**config.mk**
```make
export PLATFORM = asap7
export DESIGN_NAME = iss_wide_flat
export DESIGN_NICKNAME = d
export VERILOG_FILES = /design/src/rtl/iss_wide_if.sv /design/src/rtl/iss_wide.sv /design/src/flat_wrapper.sv
export SDC_FILE = /design/constraint.sdc
export NUM_CORES = 2
export LEC_CHECK = 0
export ABC_AREA = 1
export BUFFER_PORTS_ARGS = -buffer_cell BUFx2_ASAP7_75t_R
export CAP_MARGIN = 20
export CORE_AREA = 1 1 45.7 45.9
export CORNER = BC
export CTS_BUF_LIST = BUFx4_ASAP7_75t_R
export DETAILED_ROUTE_END_ITERATION = 10
export DIE_AREA = 0 0 46.7 46.9
export PLACE_DENSITY = 0.7
export SETUP_SLACK_MARGIN = 10.0
export SLEW_MARGIN = 15
export SYNTH_ARGS = -nofsm -noshare
export SYNTH_HDL_FRONTEND = slang
export SYNTH_SLANG_ARGS = --single-unit
```
**constraint.sdc**
```tcl
# times in ps, capacitances in fF
create_clock -name clock -period 550 [get_ports clock]
set_clock_uncertainty 5 [all_clocks]
set_input_delay 27.5 -clock clock [delete_from_list [all_inputs] [get_ports clock]]
set_output_delay 27.5 -clock clock [all_outputs]
set_load 5 [all_outputs]
```
**src/rtl/iss_wide_if.sv**
```systemverilog
// Shared issue-stage types plus the IQ/unit-port bundle between iss_wide and its neighbours.
// Branch GT/GE/LT/LE compare operands as signed 32-bit values; rob_slot is carried at max width.
package iss_wide_pkg;
  localparam int ROB_SLOT_MAX = 8;

  typedef enum logic [2:0] {
    BR_EQ     = 3'd0,
    BR_NE     = 3'd1,
    BR_GT     = 3'd2,
    BR_GE     = 3'd3,
    BR_LT     = 3'd4,
    BR_LE     = 3'd5,
    BR_UNCOND = 3'd6
  } br_cond_t;

  typedef struct packed {
    logic [31:0] pc;
    logic [31:0] branch_target;
    logic        is_branch;
    logic        is_jmp;
    logic        is_ls;
    logic        is_muldiv;
    br_cond_t    cond;
    logic        rformat;
    logic        A_reg_valid;
    logic        B_reg_valid;
    logic [4:0]  dest_reg;
    logic        dest_reg_valid;
  } dec_inst_t;

  typedef struct packed {
    dec_inst_t                 dec_inst;
    logic [ROB_SLOT_MAX-1:0]   rob_slot;
  } iq_entry_t;

  typedef struct packed {
    logic [31:0] result_lo;
    logic [4:0]  dest_reg;
    logic        dest_reg_valid;
    logic        pc_valid;
  } rob_entry_t;
endpackage

interface iss_wide_if #(
  parameter int WIDTH         = 4,
  parameter int N_ALU         = 2,
  parameter int ROB_DEPTHLOG2 = 4,
  parameter int CNT_W         = 32
);
  import iss_wide_pkg::*;
  localparam int IW = $clog2(WIDTH);

  logic [WIDTH-1:0]                        ext_valid;
  iq_entry_t [WIDTH-1:0]                   insns;
  logic [WIDTH-1:0][31:0]                  op_a;
  logic [WIDTH-1:0][31:0]                  op_b;
  logic [WIDTH-1:0]                        op_a_rdy;
  logic [WIDTH-1:0]                        op_b_rdy;
  logic                                    ext_enable;
  logic [IW-1:0]                           ext_consumed;
  logic                                    flush;
  logic                                    branch_stall;

  logic                                    ls_valid;
  logic                                    ls_ready;
  logic [31:0]                             ls_A;
  logic [31:0]                             ls_B;
  dec_inst_t                               ls_inst;
  logic [ROB_DEPTHLOG2-1:0]                ls_rob_slot;

  logic                                    mul_valid;
  logic                                    mul_ready;
  logic [31:0]                             mul_A;
  logic [31:0]                             mul_B;
  dec_inst_t                               mul_inst;
  logic [ROB_DEPTHLOG2-1:0]                mul_rob_slot;

  logic [N_ALU-1:0]                        alu_valid;
  logic [N_ALU-1:0]                        alu_ready;
  logic [N_ALU-1:0][31:0]                  alu_A;
  logic [N_ALU-1:0][31:0]                  alu_B;
  dec_inst_t [N_ALU-1:0]                   alu_inst;
  logic [N_ALU-1:0][ROB_DEPTHLOG2-1:0]     alu_rob_slot;

  logic [31:0]                             new_pc;
  logic                                    new_pc_valid;
  logic                                    wr_valid;
  logic [ROB_DEPTHLOG2-1:0]                wr_slot;
  rob_entry_t                              wr_data;
  logic [CNT_W-1:0]                        stat_issued;
  logic [CNT_W-1:0]                        stat_stall;

  modport master (
    input  ext_valid, insns, op_a, op_b, op_a_rdy, op_b_rdy, flush, branch_stall,
    input  ls_ready, mul_ready, alu_ready,
    output ext_enable, ext_consumed,
    output ls_valid, ls_A, ls_B, ls_inst, ls_rob_slot,
    output mul_valid, mul_A, mul_B, mul_inst, mul_rob_slot,
    output alu_valid, alu_A, alu_B, alu_inst, alu_rob_slot,
    output new_pc, new_pc_valid, wr_valid, wr_slot, wr_data, stat_issued, stat_stall
  );

  modport slave (
    output ext_valid, insns, op_a, op_b, op_a_rdy, op_b_rdy, flush, branch_stall,
    output ls_ready, mul_ready, alu_ready,
    input  ext_enable, ext_consumed,
    input  ls_valid, ls_A, ls_B, ls_inst, ls_rob_slot,
    input  mul_valid, mul_A, mul_B, mul_inst, mul_rob_slot,
    input  alu_valid, alu_A, alu_B, alu_inst, alu_rob_slot,
    input  new_pc, new_pc_valid, wr_valid, wr_slot, wr_data, stat_issued, stat_stall
  );
endinterface

```
**src/rtl/iss_wide.sv**
```systemverilog
// iss_wide: in-order prefix issue from a WIDTH-entry IQ window to branch/ls/mul/alu ports, 1-cycle latency.
// A port reloads only when ~valid|ready (holds data while stalled); ISS_STATS_EN builds the statistics counters.
module iss_wide
  import iss_wide_pkg::*;
#(
  parameter int WIDTH         = 4,
  parameter int N_ALU         = 2,
  parameter int ROB_DEPTHLOG2 = 4,
  parameter int CNT_W         = 32
) (
  input logic         clock,
  input logic         reset_n,
  iss_wide_if.master  bus
);
  localparam int IW = $clog2(WIDTH);
  localparam int CW = $clog2(WIDTH + 1);

  logic                   ls_free;
  logic                   mul_free;
  logic [N_ALU-1:0]       alu_free;
  logic [WIDTH-1:0]       opnd_ok;
  logic [WIDTH:0]         valid_ext;

  assign ls_free   = ~bus.ls_valid | bus.ls_ready;
  assign mul_free  = ~bus.mul_valid | bus.mul_ready;
  assign alu_free  = ~bus.alu_valid | bus.alu_ready;
  assign valid_ext = {1'b0, bus.ext_valid};

  always_comb begin
    opnd_ok = '0;
    for (int i = 0; i < WIDTH; i++) begin
      opnd_ok[i] = (bus.op_a_rdy[i] | ~bus.insns[i].dec_inst.A_reg_valid) &
                   (bus.op_b_rdy[i] | ~bus.insns[i].dec_inst.B_reg_valid);
    end
  end

  logic [CW-1:0]             cnt;
  logic                      br_take, ls_take, mul_take;
  logic [N_ALU-1:0]          alu_take;
  logic [IW-1:0]             br_sel, ls_sel, mul_sel;
  logic [N_ALU-1:0][IW-1:0]  alu_sel;
  logic                      scan_done, slot_next, routed, alu_hit;
  dec_inst_t                 d;

  // Scan the window in order; a routed branch arms slot_next so the entry after it ends the scan.
  always_comb begin
    cnt       = '0;
    br_take   = 1'b0;
    ls_take   = 1'b0;
    mul_take  = 1'b0;
    alu_take  = '0;
    br_sel    = '0;
    ls_sel    = '0;
    mul_sel   = '0;
    alu_sel   = '0;
    scan_done = bus.flush;
    slot_next = 1'b0;
    routed    = 1'b0;
    alu_hit   = 1'b0;
    d         = '0;
    for (int i = 0; i < WIDTH; i++) begin
      if (!scan_done) begin
        d      = bus.insns[i].dec_inst;
        routed = 1'b0;
        if (valid_ext[i] && opnd_ok[i]) begin
          if (d.is_branch || d.is_jmp) begin
            if (!bus.branch_stall && !br_take && valid_ext[i+1]) begin
              br_take = 1'b1;
              br_sel  = IW'(i);
              routed  = 1'b1;
            end
          end else if (d.is_ls) begin
            if (ls_free && !ls_take) begin
              ls_take = 1'b1;
              ls_sel  = IW'(i);
              routed  = 1'b1;
            end
          end else if (d.is_muldiv) begin
            if (mul_free && !mul_take) begin
              mul_take = 1'b1;
              mul_sel  = IW'(i);
              routed   = 1'b1;
            end
          end else begin
            alu_hit = 1'b0;
            for (int k = 0; k < N_ALU; k++) begin
              if (!alu_hit && alu_free[k] && !alu_take[k]) begin
                alu_take[k] = 1'b1;
                alu_sel[k]  = IW'(i);
                alu_hit     = 1'b1;
              end
            end
            if (!alu_hit && mul_free && !mul_take) begin
              mul_take = 1'b1;
              mul_sel  = IW'(i);
              alu_hit  = 1'b1;
            end
            routed = alu_hit;
          end
        end
        if (routed) cnt = cnt + CW'(1);
        scan_done = !routed || slot_next;
        slot_next = routed && (d.is_branch || d.is_jmp);
      end
    end
  end

  assign bus.ext_enable   = (cnt != '0);
  assign bus.ext_consumed = (cnt == '0) ? '0 : IW'(cnt - CW'(1));

  dec_inst_t   bd;
  logic [31:0] ba, bb, br_target;
  logic        cond_true, br_taken;
  rob_entry_t  link_dat;

  always_comb begin
    bd = bus.insns[br_sel].dec_inst;
    ba = bus.op_a[br_sel];
    bb = bus.op_b[br_sel];
    case (bd.cond)
      BR_EQ:     cond_true = (ba == bb);
      BR_NE:     cond_true = (ba != bb);
      BR_GT:     cond_true = ($signed(ba) >  $signed(bb));
      BR_GE:     cond_true = ($signed(ba) >= $signed(bb));
      BR_LT:     cond_true = ($signed(ba) <  $signed(bb));
      BR_LE:     cond_true = ($signed(ba) <= $signed(bb));
      BR_UNCOND: cond_true = 1'b1;
      default:   cond_true = 1'b0;
    endcase
    br_taken                = bd.is_jmp | cond_true;
    br_target               = bd.rformat ? ba : bd.branch_target;
    link_dat.result_lo      = bd.pc + 32'd8;
    link_dat.dest_reg       = bd.dest_reg;
    link_dat.dest_reg_valid = bd.dest_reg_valid;
    link_dat.pc_valid       = br_taken;
  end

  always_ff @(posedge clock or negedge reset_n) begin
    if (!reset_n) begin
      bus.ls_valid     <= 1'b0;
      bus.ls_A         <= '0;
      bus.ls_B         <= '0;
      bus.ls_inst      <= '0;
      bus.ls_rob_slot  <= '0;
      bus.mul_valid    <= 1'b0;
      bus.mul_A        <= '0;
      bus.mul_B        <= '0;
      bus.mul_inst     <= '0;
      bus.mul_rob_slot <= '0;
      bus.alu_valid    <= '0;
      bus.alu_A        <= '0;
      bus.alu_B        <= '0;
      bus.alu_inst     <= '0;
      bus.alu_rob_slot <= '0;
      bus.new_pc       <= '0;
      bus.new_pc_valid <= 1'b0;
      bus.wr_valid     <= 1'b0;
      bus.wr_slot      <= '0;
      bus.wr_data      <= '0;
    end else begin
      if (bus.flush) begin
        bus.ls_valid <= 1'b0;
      end else if (ls_take) begin
        bus.ls_valid    <= 1'b1;
        bus.ls_A        <= bus.op_a[ls_sel];
        bus.ls_B        <= bus.op_b[ls_sel];
        bus.ls_inst     <= bus.insns[ls_sel].dec_inst;
        bus.ls_rob_slot <= bus.insns[ls_sel].rob_slot[ROB_DEPTHLOG2-1:0];
      end else if (bus.ls_ready) begin
        bus.ls_valid <= 1'b0;
      end

      if (bus.flush) begin
        bus.mul_valid <= 1'b0;
      end else if (mul_take) begin
        bus.mul_valid    <= 1'b1;
        bus.mul_A        <= bus.op_a[mul_sel];
        bus.mul_B        <= bus.op_b[mul_sel];
        bus.mul_inst     <= bus.insns[mul_sel].dec_inst;
        bus.mul_rob_slot <= bus.insns[mul_sel].rob_slot[ROB_DEPTHLOG2-1:0];
      end else if (bus.mul_ready) begin
        bus.mul_valid <= 1'b0;
      end

      for (int k = 0; k < N_ALU; k++) begin
        if (bus.flush) begin
          bus.alu_valid[k] <= 1'b0;
        end else if (alu_take[k]) begin
          bus.alu_valid[k]    <= 1'b1;
          bus.alu_A[k]        <= bus.op_a[alu_sel[k]];
          bus.alu_B[k]        <= bus.op_b[alu_sel[k]];
          bus.alu_inst[k]     <= bus.insns[alu_sel[k]].dec_inst;
          bus.alu_rob_slot[k] <= bus.insns[alu_sel[k]].rob_slot[ROB_DEPTHLOG2-1:0];
        end else if (bus.alu_ready[k]) begin
          bus.alu_valid[k] <= 1'b0;
        end
      end

      // br_take is already suppressed under flush, so both pulses clear with it.
      bus.new_pc_valid <= br_take & br_taken;
      bus.wr_valid     <= br_take;
      if (br_take) begin
        bus.new_pc  <= br_target;
        bus.wr_slot <= bus.insns[br_sel].rob_slot[ROB_DEPTHLOG2-1:0];
        bus.wr_data <= link_dat;
      end
    end
  end

`ifdef ISS_STATS_EN
  logic [CNT_W-1:0] issued_q, stall_q;

  always_ff @(posedge clock or negedge reset_n) begin
    if (!reset_n) begin
      issued_q <= '0;
      stall_q  <= '0;
    end else begin
      issued_q <= issued_q + CNT_W'(cnt);
      if (bus.ext_valid[0] && !bus.ext_enable) stall_q <= stall_q + CNT_W'(1);
    end
  end

  assign bus.stat_issued = issued_q;
  assign bus.stat_stall  = stall_q;
`else
  assign bus.stat_issued = '0;
  assign bus.stat_stall  = '0;
`endif
endmodule
```
**src/flat_wrapper.sv**
```systemverilog
// flat-port wrapper written by rule: the top's interface ports become plain ports
module iss_wide_flat import iss_wide_pkg::*;
#(
  parameter int WIDTH         = 4,
  parameter int N_ALU         = 2,
  parameter int ROB_DEPTHLOG2 = 4,
  parameter int CNT_W         = 32
)
  (clock, reset_n, bus_ext_valid, bus_insns, bus_op_a, bus_op_b, bus_op_a_rdy, bus_op_b_rdy, bus_flush, bus_branch_stall, bus_ls_ready, bus_mul_ready, bus_alu_ready, bus_ext_enable, bus_ext_consumed, bus_ls_valid, bus_ls_A, bus_ls_B, bus_ls_inst, bus_ls_rob_slot, bus_mul_valid, bus_mul_A, bus_mul_B, bus_mul_inst, bus_mul_rob_slot, bus_alu_valid, bus_alu_A, bus_alu_B, bus_alu_inst, bus_alu_rob_slot, bus_new_pc, bus_new_pc_valid, bus_wr_valid, bus_wr_slot, bus_wr_data, bus_stat_issued, bus_stat_stall);
  iss_wide_if #(.WIDTH(WIDTH), .N_ALU(N_ALU), .ROB_DEPTHLOG2(ROB_DEPTHLOG2), .CNT_W(CNT_W)) bus_i ();
  input logic clock;
  input logic reset_n;
  input wire logic [$bits(bus_i.ext_valid)-1:0] bus_ext_valid;
  input wire logic [$bits(bus_i.insns)-1:0] bus_insns;
  input wire logic [$bits(bus_i.op_a)-1:0] bus_op_a;
  input wire logic [$bits(bus_i.op_b)-1:0] bus_op_b;
  input wire logic [$bits(bus_i.op_a_rdy)-1:0] bus_op_a_rdy;
  input wire logic [$bits(bus_i.op_b_rdy)-1:0] bus_op_b_rdy;
  input wire logic [$bits(bus_i.flush)-1:0] bus_flush;
  input wire logic [$bits(bus_i.branch_stall)-1:0] bus_branch_stall;
  input wire logic [$bits(bus_i.ls_ready)-1:0] bus_ls_ready;
  input wire logic [$bits(bus_i.mul_ready)-1:0] bus_mul_ready;
  input wire logic [$bits(bus_i.alu_ready)-1:0] bus_alu_ready;
  output wire logic [$bits(bus_i.ext_enable)-1:0] bus_ext_enable;
  output wire logic [$bits(bus_i.ext_consumed)-1:0] bus_ext_consumed;
  output wire logic [$bits(bus_i.ls_valid)-1:0] bus_ls_valid;
  output wire logic [$bits(bus_i.ls_A)-1:0] bus_ls_A;
  output wire logic [$bits(bus_i.ls_B)-1:0] bus_ls_B;
  output wire logic [$bits(bus_i.ls_inst)-1:0] bus_ls_inst;
  output wire logic [$bits(bus_i.ls_rob_slot)-1:0] bus_ls_rob_slot;
  output wire logic [$bits(bus_i.mul_valid)-1:0] bus_mul_valid;
  output wire logic [$bits(bus_i.mul_A)-1:0] bus_mul_A;
  output wire logic [$bits(bus_i.mul_B)-1:0] bus_mul_B;
  output wire logic [$bits(bus_i.mul_inst)-1:0] bus_mul_inst;
  output wire logic [$bits(bus_i.mul_rob_slot)-1:0] bus_mul_rob_slot;
  output wire logic [$bits(bus_i.alu_valid)-1:0] bus_alu_valid;
  output wire logic [$bits(bus_i.alu_A)-1:0] bus_alu_A;
  output wire logic [$bits(bus_i.alu_B)-1:0] bus_alu_B;
  output wire logic [$bits(bus_i.alu_inst)-1:0] bus_alu_inst;
  output wire logic [$bits(bus_i.alu_rob_slot)-1:0] bus_alu_rob_slot;
  output wire logic [$bits(bus_i.new_pc)-1:0] bus_new_pc;
  output wire logic [$bits(bus_i.new_pc_valid)-1:0] bus_new_pc_valid;
  output wire logic [$bits(bus_i.wr_valid)-1:0] bus_wr_valid;
  output wire logic [$bits(bus_i.wr_slot)-1:0] bus_wr_slot;
  output wire logic [$bits(bus_i.wr_data)-1:0] bus_wr_data;
  output wire logic [$bits(bus_i.stat_issued)-1:0] bus_stat_issued;
  output wire logic [$bits(bus_i.stat_stall)-1:0] bus_stat_stall;
  assign bus_i.ext_valid = bus_ext_valid;
  assign bus_i.insns = bus_insns;
  assign bus_i.op_a = bus_op_a;
  assign bus_i.op_b = bus_op_b;
  assign bus_i.op_a_rdy = bus_op_a_rdy;
  assign bus_i.op_b_rdy = bus_op_b_rdy;
  assign bus_i.flush = bus_flush;
  assign bus_i.branch_stall = bus_branch_stall;
  assign bus_i.ls_ready = bus_ls_ready;
  assign bus_i.mul_ready = bus_mul_ready;
  assign bus_i.alu_ready = bus_alu_ready;
  assign bus_ext_enable = bus_i.ext_enable;
  assign bus_ext_consumed = bus_i.ext_consumed;
  assign bus_ls_valid = bus_i.ls_valid;
  assign bus_ls_A = bus_i.ls_A;
  assign bus_ls_B = bus_i.ls_B;
  assign bus_ls_inst = bus_i.ls_inst;
  assign bus_ls_rob_slot = bus_i.ls_rob_slot;
  assign bus_mul_valid = bus_i.mul_valid;
  assign bus_mul_A = bus_i.mul_A;
  assign bus_mul_B = bus_i.mul_B;
  assign bus_mul_inst = bus_i.mul_inst;
  assign bus_mul_rob_slot = bus_i.mul_rob_slot;
  assign bus_alu_valid = bus_i.alu_valid;
  assign bus_alu_A = bus_i.alu_A;
  assign bus_alu_B = bus_i.alu_B;
  assign bus_alu_inst = bus_i.alu_inst;
  assign bus_alu_rob_slot = bus_i.alu_rob_slot;
  assign bus_new_pc = bus_i.new_pc;
  assign bus_new_pc_valid = bus_i.new_pc_valid;
  assign bus_wr_valid = bus_i.wr_valid;
  assign bus_wr_slot = bus_i.wr_slot;
  assign bus_wr_data = bus_i.wr_data;
  assign bus_stat_issued = bus_i.stat_issued;
  assign bus_stat_stall = bus_i.stat_stall;
  iss_wide #(.WIDTH(WIDTH), .N_ALU(N_ALU), .ROB_DEPTHLOG2(ROB_DEPTHLOG2), .CNT_W(CNT_W)) u_core (.clock(clock), .reset_n(reset_n), .bus(bus_i));
endmodule
```
Word level (Yosys, flattened, before mapping)
Cells that the tools add are included.

Register bits after elaboration: 673. Output and inout port bits: 740. Bits in latches: 0. Logic and storage cells: 490. ROM bits: 0. Memories kept: 0. Bits in writable memories: 0. Bits of input ports: 628.

Bitwise operators: 29. Multiplexer cells: 290. $lt $le $gt $ge: 9. Div/mod/pow operators: 0. $add $sub $neg: 5. Equal/unequal tests: 8. Multipliers: 0. Shift-type cells: 0. Reductions and logical operators: 77.

Operators with widths (count): $bmux 88 s2 (5); $bmux 32 s2 (10); $mux 88 (5); $mux 32 (11); $mux 1 (171); $mux 2 (65); $mux 4 (15); $logic_and 1x1->1 (34); $add 32x4->32 const B (1); $eq 32x32->1 (1); $ge 32x32->1 (1); $gt 32x32->1 (1); $le 32x32->1 (1); $lt 32x32->1 (1); $ne 32x32->1 (1); $logic_not 1->1 (26); $mux 3 (7); $lt 2x3->1 const B (5); $reduce_bool 3->1 (5); $not 1->1 (11); $or 1x1->1 (11); $add 3x1->3 const B (3); $eq 3x3->1 const B (3); $reduce_and 2->1 (4); 9 further kinds (20).

Logic depth before layout (Yosys ltp)
Depth in word-level cells: 93. Depth in mapped cells: 26. Gate-level depth less buffers: 25.

Least setup slack after synthesis
No wires, ideal clock.

Path kind: reg-to-reg. Start: register, netlist name u_core.bus.alu_valid[1]. End: register, netlist name u_core.bus.wr_data[24]. Data arrival time: 400.0 ps. Cell stages (with the launch flop): 22. Required time: 530.2 ps. Setup slack: 130.2 ps. Buffers on the path: 2. Period minus slack after synthesis: 419.8 ps. Library setup time: 14.8 ps. Path through: DFFASRHQNx1 > NOR2x2 > INVx1 > AND3x1 > INVx1 > NOR2x1 > OAI21x1 > NAND2x2 > AOI21x1 > NAND2x2 > BUFx6f > BUFx4f > NAND2x1 > NAND2x1 > NOR3x1 > NAND3x1 > NOR2x2 > NAND2x1 > NOR2x1 > AND3x1 > XOR2x2 > AO21x1.

Word-level cells in the longest chain between the ends: 33. Elaborated cells between the ends (all ways): 73. Those cells by class: 1 x add/sub; 52 x mux; 2 x bitwise; 18 x reduce/logical.

Ends and longest elaborated chain: $not 2->2 (*) (RTL line iss_wide.sv:26) `assign alu_free = ~bus.alu_valid | bus.alu_ready;`; $or 2x2->2 (*) (RTL line iss_wide.sv:26); $logic_and 1x1->1 (RTL line iss_wide.sv:87) `if (!alu_hit && alu_free[k] && !alu_take[k]) begin`; $mux 1 (RTL line iss_wide.sv:87); $mux 2 (RTL line iss_wide.sv:78) `end else if (d.is_muldiv) begin`; $mux 2 (RTL line iss_wide.sv:72) `end else if (d.is_ls) begin`; $mux 2 (RTL line iss_wide.sv:66) `if (d.is_branch || d.is_jmp) begin`; $mux 2 (RTL line iss_wide.sv:65) `if (valid_ext[i] && opnd_ok[i]) begin`; [... 17 more ...]; $mux 1 (RTL line iss_wide.sv:62) `if (!scan_done) begin`; $logic_not 1->1 (RTL line iss_wide.sv:102) `scan_done = !routed || slot_next;`; $logic_or 1x1->1 (RTL line iss_wide.sv:102); $mux 1 (RTL line iss_wide.sv:62); $mux 2 (RTL line iss_wide.sv:62); $bmux 88 s2 (RTL line iss_wide.sv:117) `bd = bus.insns[br_sel].dec_inst;`; $mux 88 (implied by the code) (RTL line iss_wide.sv:117); $add 32x4->32 (RTL line iss_wide.sv:132) `link_dat.result_lo = bd.pc + 32'd8;`.

Every way passes the cells marked *; elsewhere a longest branch is shown, timed or not. The select of a mux whose other input is x is not followed. A chain may end at the register's enable or synchronous reset.

Worst setup path after layout
Start: register, netlist name u_core.bus.alu_valid[0]. End: register, netlist name u_core.bus.alu_A[50].

Word-level cells in the longest chain between the ends: 59. Elaborated cells between the ends (all ways): 177. Those cells by class: 130 x mux; 2 x bitwise; 45 x reduce/logical.

Ends and longest elaborated chain: $not 2->2 (*) (RTL line iss_wide.sv:26); $or 2x2->2 (*) (RTL line iss_wide.sv:26); $mux 1 (RTL line iss_wide.sv:87); $mux 1 (RTL line iss_wide.sv:78); $mux 1 (RTL line iss_wide.sv:72); $mux 1 (RTL line iss_wide.sv:66); $mux 1 (RTL line iss_wide.sv:65); $mux 1 (RTL line iss_wide.sv:62); [... 43 more ...]; $mux 1 (RTL line iss_wide.sv:65); $mux 1 (RTL line iss_wide.sv:62); $logic_not 1->1 (RTL line iss_wide.sv:102); $logic_or 1x1->1 (RTL line iss_wide.sv:102); $mux 1 (RTL line iss_wide.sv:62); $mux 4 (RTL line iss_wide.sv:62); $bmux 32 s2 (RTL line iss_wide.sv:190) `bus.alu_A[k] <= bus.op_a[alu_sel[k]];`; $mux 32 (implied by the code) (RTL line iss_wide.sv:190).

Marks and branches as above.

==> impl_metrics.csv <==
group,metric,value,unit
status,outcome,"finished, final reports clean",
drt,highest-signal-layer,"M7",
sta,setup_violations,0,
drt,wire_per_inst,3.119,um
power,leakage,921.7,nW
sta,rsz0062_at_grt,"false",
drt,vias,111997,
clock_network,clk_latency,102,ps
layout,fin_util,0.6894,
sta,fmax,1.859,GHz
clock_network,cts_made_buffers,132,
layout,diodes,0,
logic_synthesis,syn_avg_cell_area,0.1153,um2
sta,tightestPinTransition,288.5,ps
power,ir_drop,2002,uV
die,core-area,2002,um2
global_routing,grt_max_degree,93,
global_routing,grt_pass1_wl,52280,um
clock_network,htreeDepth,4,
drt,m3_length,21220,um
worst_setup_path,critical_path_class,"reg -> reg",
placement,routabilityCongestion,0.6459,
placement,io_buffers,1287,
drt,drt_iter0_drc,2576,
clock_network,cts_tree,"built",
logic_synthesis,yosys-top-cells-area,"DFFASRHQNx1 28%, AOI21x1 19%, OAI21x1 10%, NAND2x1 8.3%, INVx1 6.0%",
sta,slew_headroom,0.09829,
layout,final_common_cell,"BUFx2",
placement,place_area,1034,um2
worst_setup_path,crit_fanout,53,
layout,final_nets,14726,
logic_synthesis,yosysTopAreaCellShare,0.2761,
worst_setup_path,startpoint_type,"flop",
layout,drive_above_1_share,0.5060,
sta,finalMaxSlewViolations,0,
die,fp.dieH,46.90,um
power,power_density,5210,nW/um2
layout,nFillCells,7659,
clock_network,clkTransAtPathRegs,13,ps
die,start_util,0.4617,
logic_synthesis,ys_seq_area_frac,0.2761,
run,drv_cap,0,
die,dieWidth,46.70,um
sta,hold_viol,0,
logic_synthesis,synth_ff_type,"DFFASRHQNx1",
logic_synthesis,yosysUniqueCellTypes,39,
die,row_count,166,
drt,drt-m2-wl,10730,um
logic_synthesis,synthesis.area,924.1,um2
placement,place_hpwl,26860,um
worst_setup_path,cp.required,634,ps
drt,m4_wirelength,9039,um
die,ioPinCount,1368,
drt,dr.pass1.iters,5,
placement,placedCellCount,9952,
clock_network,cts-root-buf,"BUFx4",
global_routing,grtUsageTotal,0.1964,
drt,wirelength,45580,um
drt,ant_nets,0,
layout,final-seq-area,255.1,um2
sta,fin_crit,537.9,ps
logic_synthesis,yosys_warnings,1,
worst_setup_path,arrival,622,ps
die,die_area,2190,um2
drt,drc,0,
worst_setup_path,cp-end-kind,"flop",
layout,finalNonFillerCells,14611,
layout,final_cell_mix,"5,703 x BUFx2, 1,481 x AOI21x1, 1,266 x INVx1",
clock_network,cts_sinks,673,
logic_synthesis,synthCells,8017,
global_routing,grt_pass1_vias,84528,
sta,timing.final.crit_share,0.9780,
logic_synthesis,yosys.area.top_type,"DFFASRHQNx1",
drt,routed_via_density,7.665,
global_routing,overflow,0,
layout,multi_input_area,553.0,um2
layout,finish.instance_area,1380,um2
worst_hold_path,hp-class,"in -> reg",
logic_synthesis,synthArstFlopShare,1.000,
layout,area_growth,49.32,%
logic_synthesis,synth-seq-cells,673,
power,power.total,7.190,mW
clock_network,cts_buffer_depth,3,
==> synthesized netlist by cell type (29+ instances only) <==
master,n
AND2x2,483
AND3x1,33
AO21x1,336
AO221x1,29
AOI21x1,1481
AOI22x1,173
BUFx2,720
BUFx3,71
DFFASRHQNx1,673
INVx1,1269
NAND2x1,875
NOR2x1,545
OA21x2,346
OAI21x1,806
XOR2x2,41
==> registers in the layout, indices dropped and copies added, names as in the netlist, 8 cells and up <==
name and count:
u_core.bus.ls_A 32, u_core.bus.alu_rob_slot 8, u_core.bus.mul_inst 80, u_core.bus.wr_data 39, u_core.bus.new_pc 32, u_core.bus.ls_B 32
u_core.bus.ls_inst 80, u_core.bus.mul_A 32, u_core.bus.alu_inst 160, u_core.bus.alu_B 64, u_core.bus.mul_B 32, u_core.bus.alu_A 64
==> what timing repair did <==
action | CTS | global route
resized for setup | 0 | 16
setup buffers | 0 | 9
setup endpoints to repair | 0 | 52
hold buffers | 2037 | 2380
hold endpoints to repair | 932 | 648
==> worst paths after layout <==
kind / start / end / slack, ps / cells after the start
min in group asynchronous: reset_n / u_core.bus.alu_A[42] / 9 / 6
max in group asynchronous: reset_n / u_core.bus.wr_slot[3] / 340 / 7
setup reg to reg: u_core.bus.alu_valid[0] / u_core.bus.alu_A[50] / 12 / 23
setup / recovery: u_core.bus.alu_valid[0] / u_core.bus.alu_A[50] / 12 / 23
hold / removal: bus_insns[198] / u_core.bus.new_pc_valid / 6 / 8
hold reg to reg: u_core.bus.wr_data[16] / u_core.bus.wr_data[16] / 34 / 1
==> stage by stage <==
step,hold slack (ps),TNS [ps],worst slack (ps)
after floorplan,5.597,0,130.2
after global placement,31.16,0,6.365
after detailed placement,29.31,-0.8107,-0.6624
after CTS,-59.23,0,10.75
after global routing,-1.723,0,4.113
final,6.382,0,12.08
==> critical path, cell delays in order (launching register included) <==
cell,delay [ps]
DFFASRHQNx1,45
NOR2x1,21
NAND2x1,16
AOI21x1,13
OAI21x1,20
BUFx4f,25
OAI21x1,18
AOI21x1,27
NAND2x1,16
INVx1,11
AND2x2,19
NOR3x1,12
NAND2x1,14
INVx1,13
NAND3x1,15
AND2x6,37
BUFx6f,34
OA21x2,36
OAI21x1,9
BUFx2,18
AOI21x1,8
BUFx2,14
BUFx2,12
BUFx2,13
==> metal layers <==
layer  up-vias  track usage
M1       37045            -
M2       56324       0.4022
M3       15159       0.3884
M4        3290      0.09895
M5         135      0.07790
M6          44   0.00002837
M7           -            0
==> report_power, final <==
part,internal (mW),switching (mW),total (mW)
clock network,0.829,0.870,1.70
logic,1.38,1.79,3.17
registers,2.09,0.226,2.32
total,4.30,2.89,7.19
==> cell type report <==
cell class / instances / area share
timing repair buffer: 6015 / 0.3253
sequential: 673 / 0.1849
tie: 737 / 0.02336
tap: 416 / 0.008791
clock buffer: 187 / 0.01383
multi-input combinational: 5259 / 0.4007
clock inverter: 44 / 0.002060
inverter: 1280 / 0.04108
==> cells by family after synthesis <==
logic type | after synthesis | synth area share
other | 2 | 0.00009466
and+or+nand+nor | 1999 | 0.1928
DFF | 673 | 0.2761
buffers and inverters | 2083 | 0.1260
AOI/OAI and AO/OA | 3193 | 0.3935
xor gates and xnor gates | 67 | 0.01163
No activity file was read; power rests on OpenSTA's default activity.
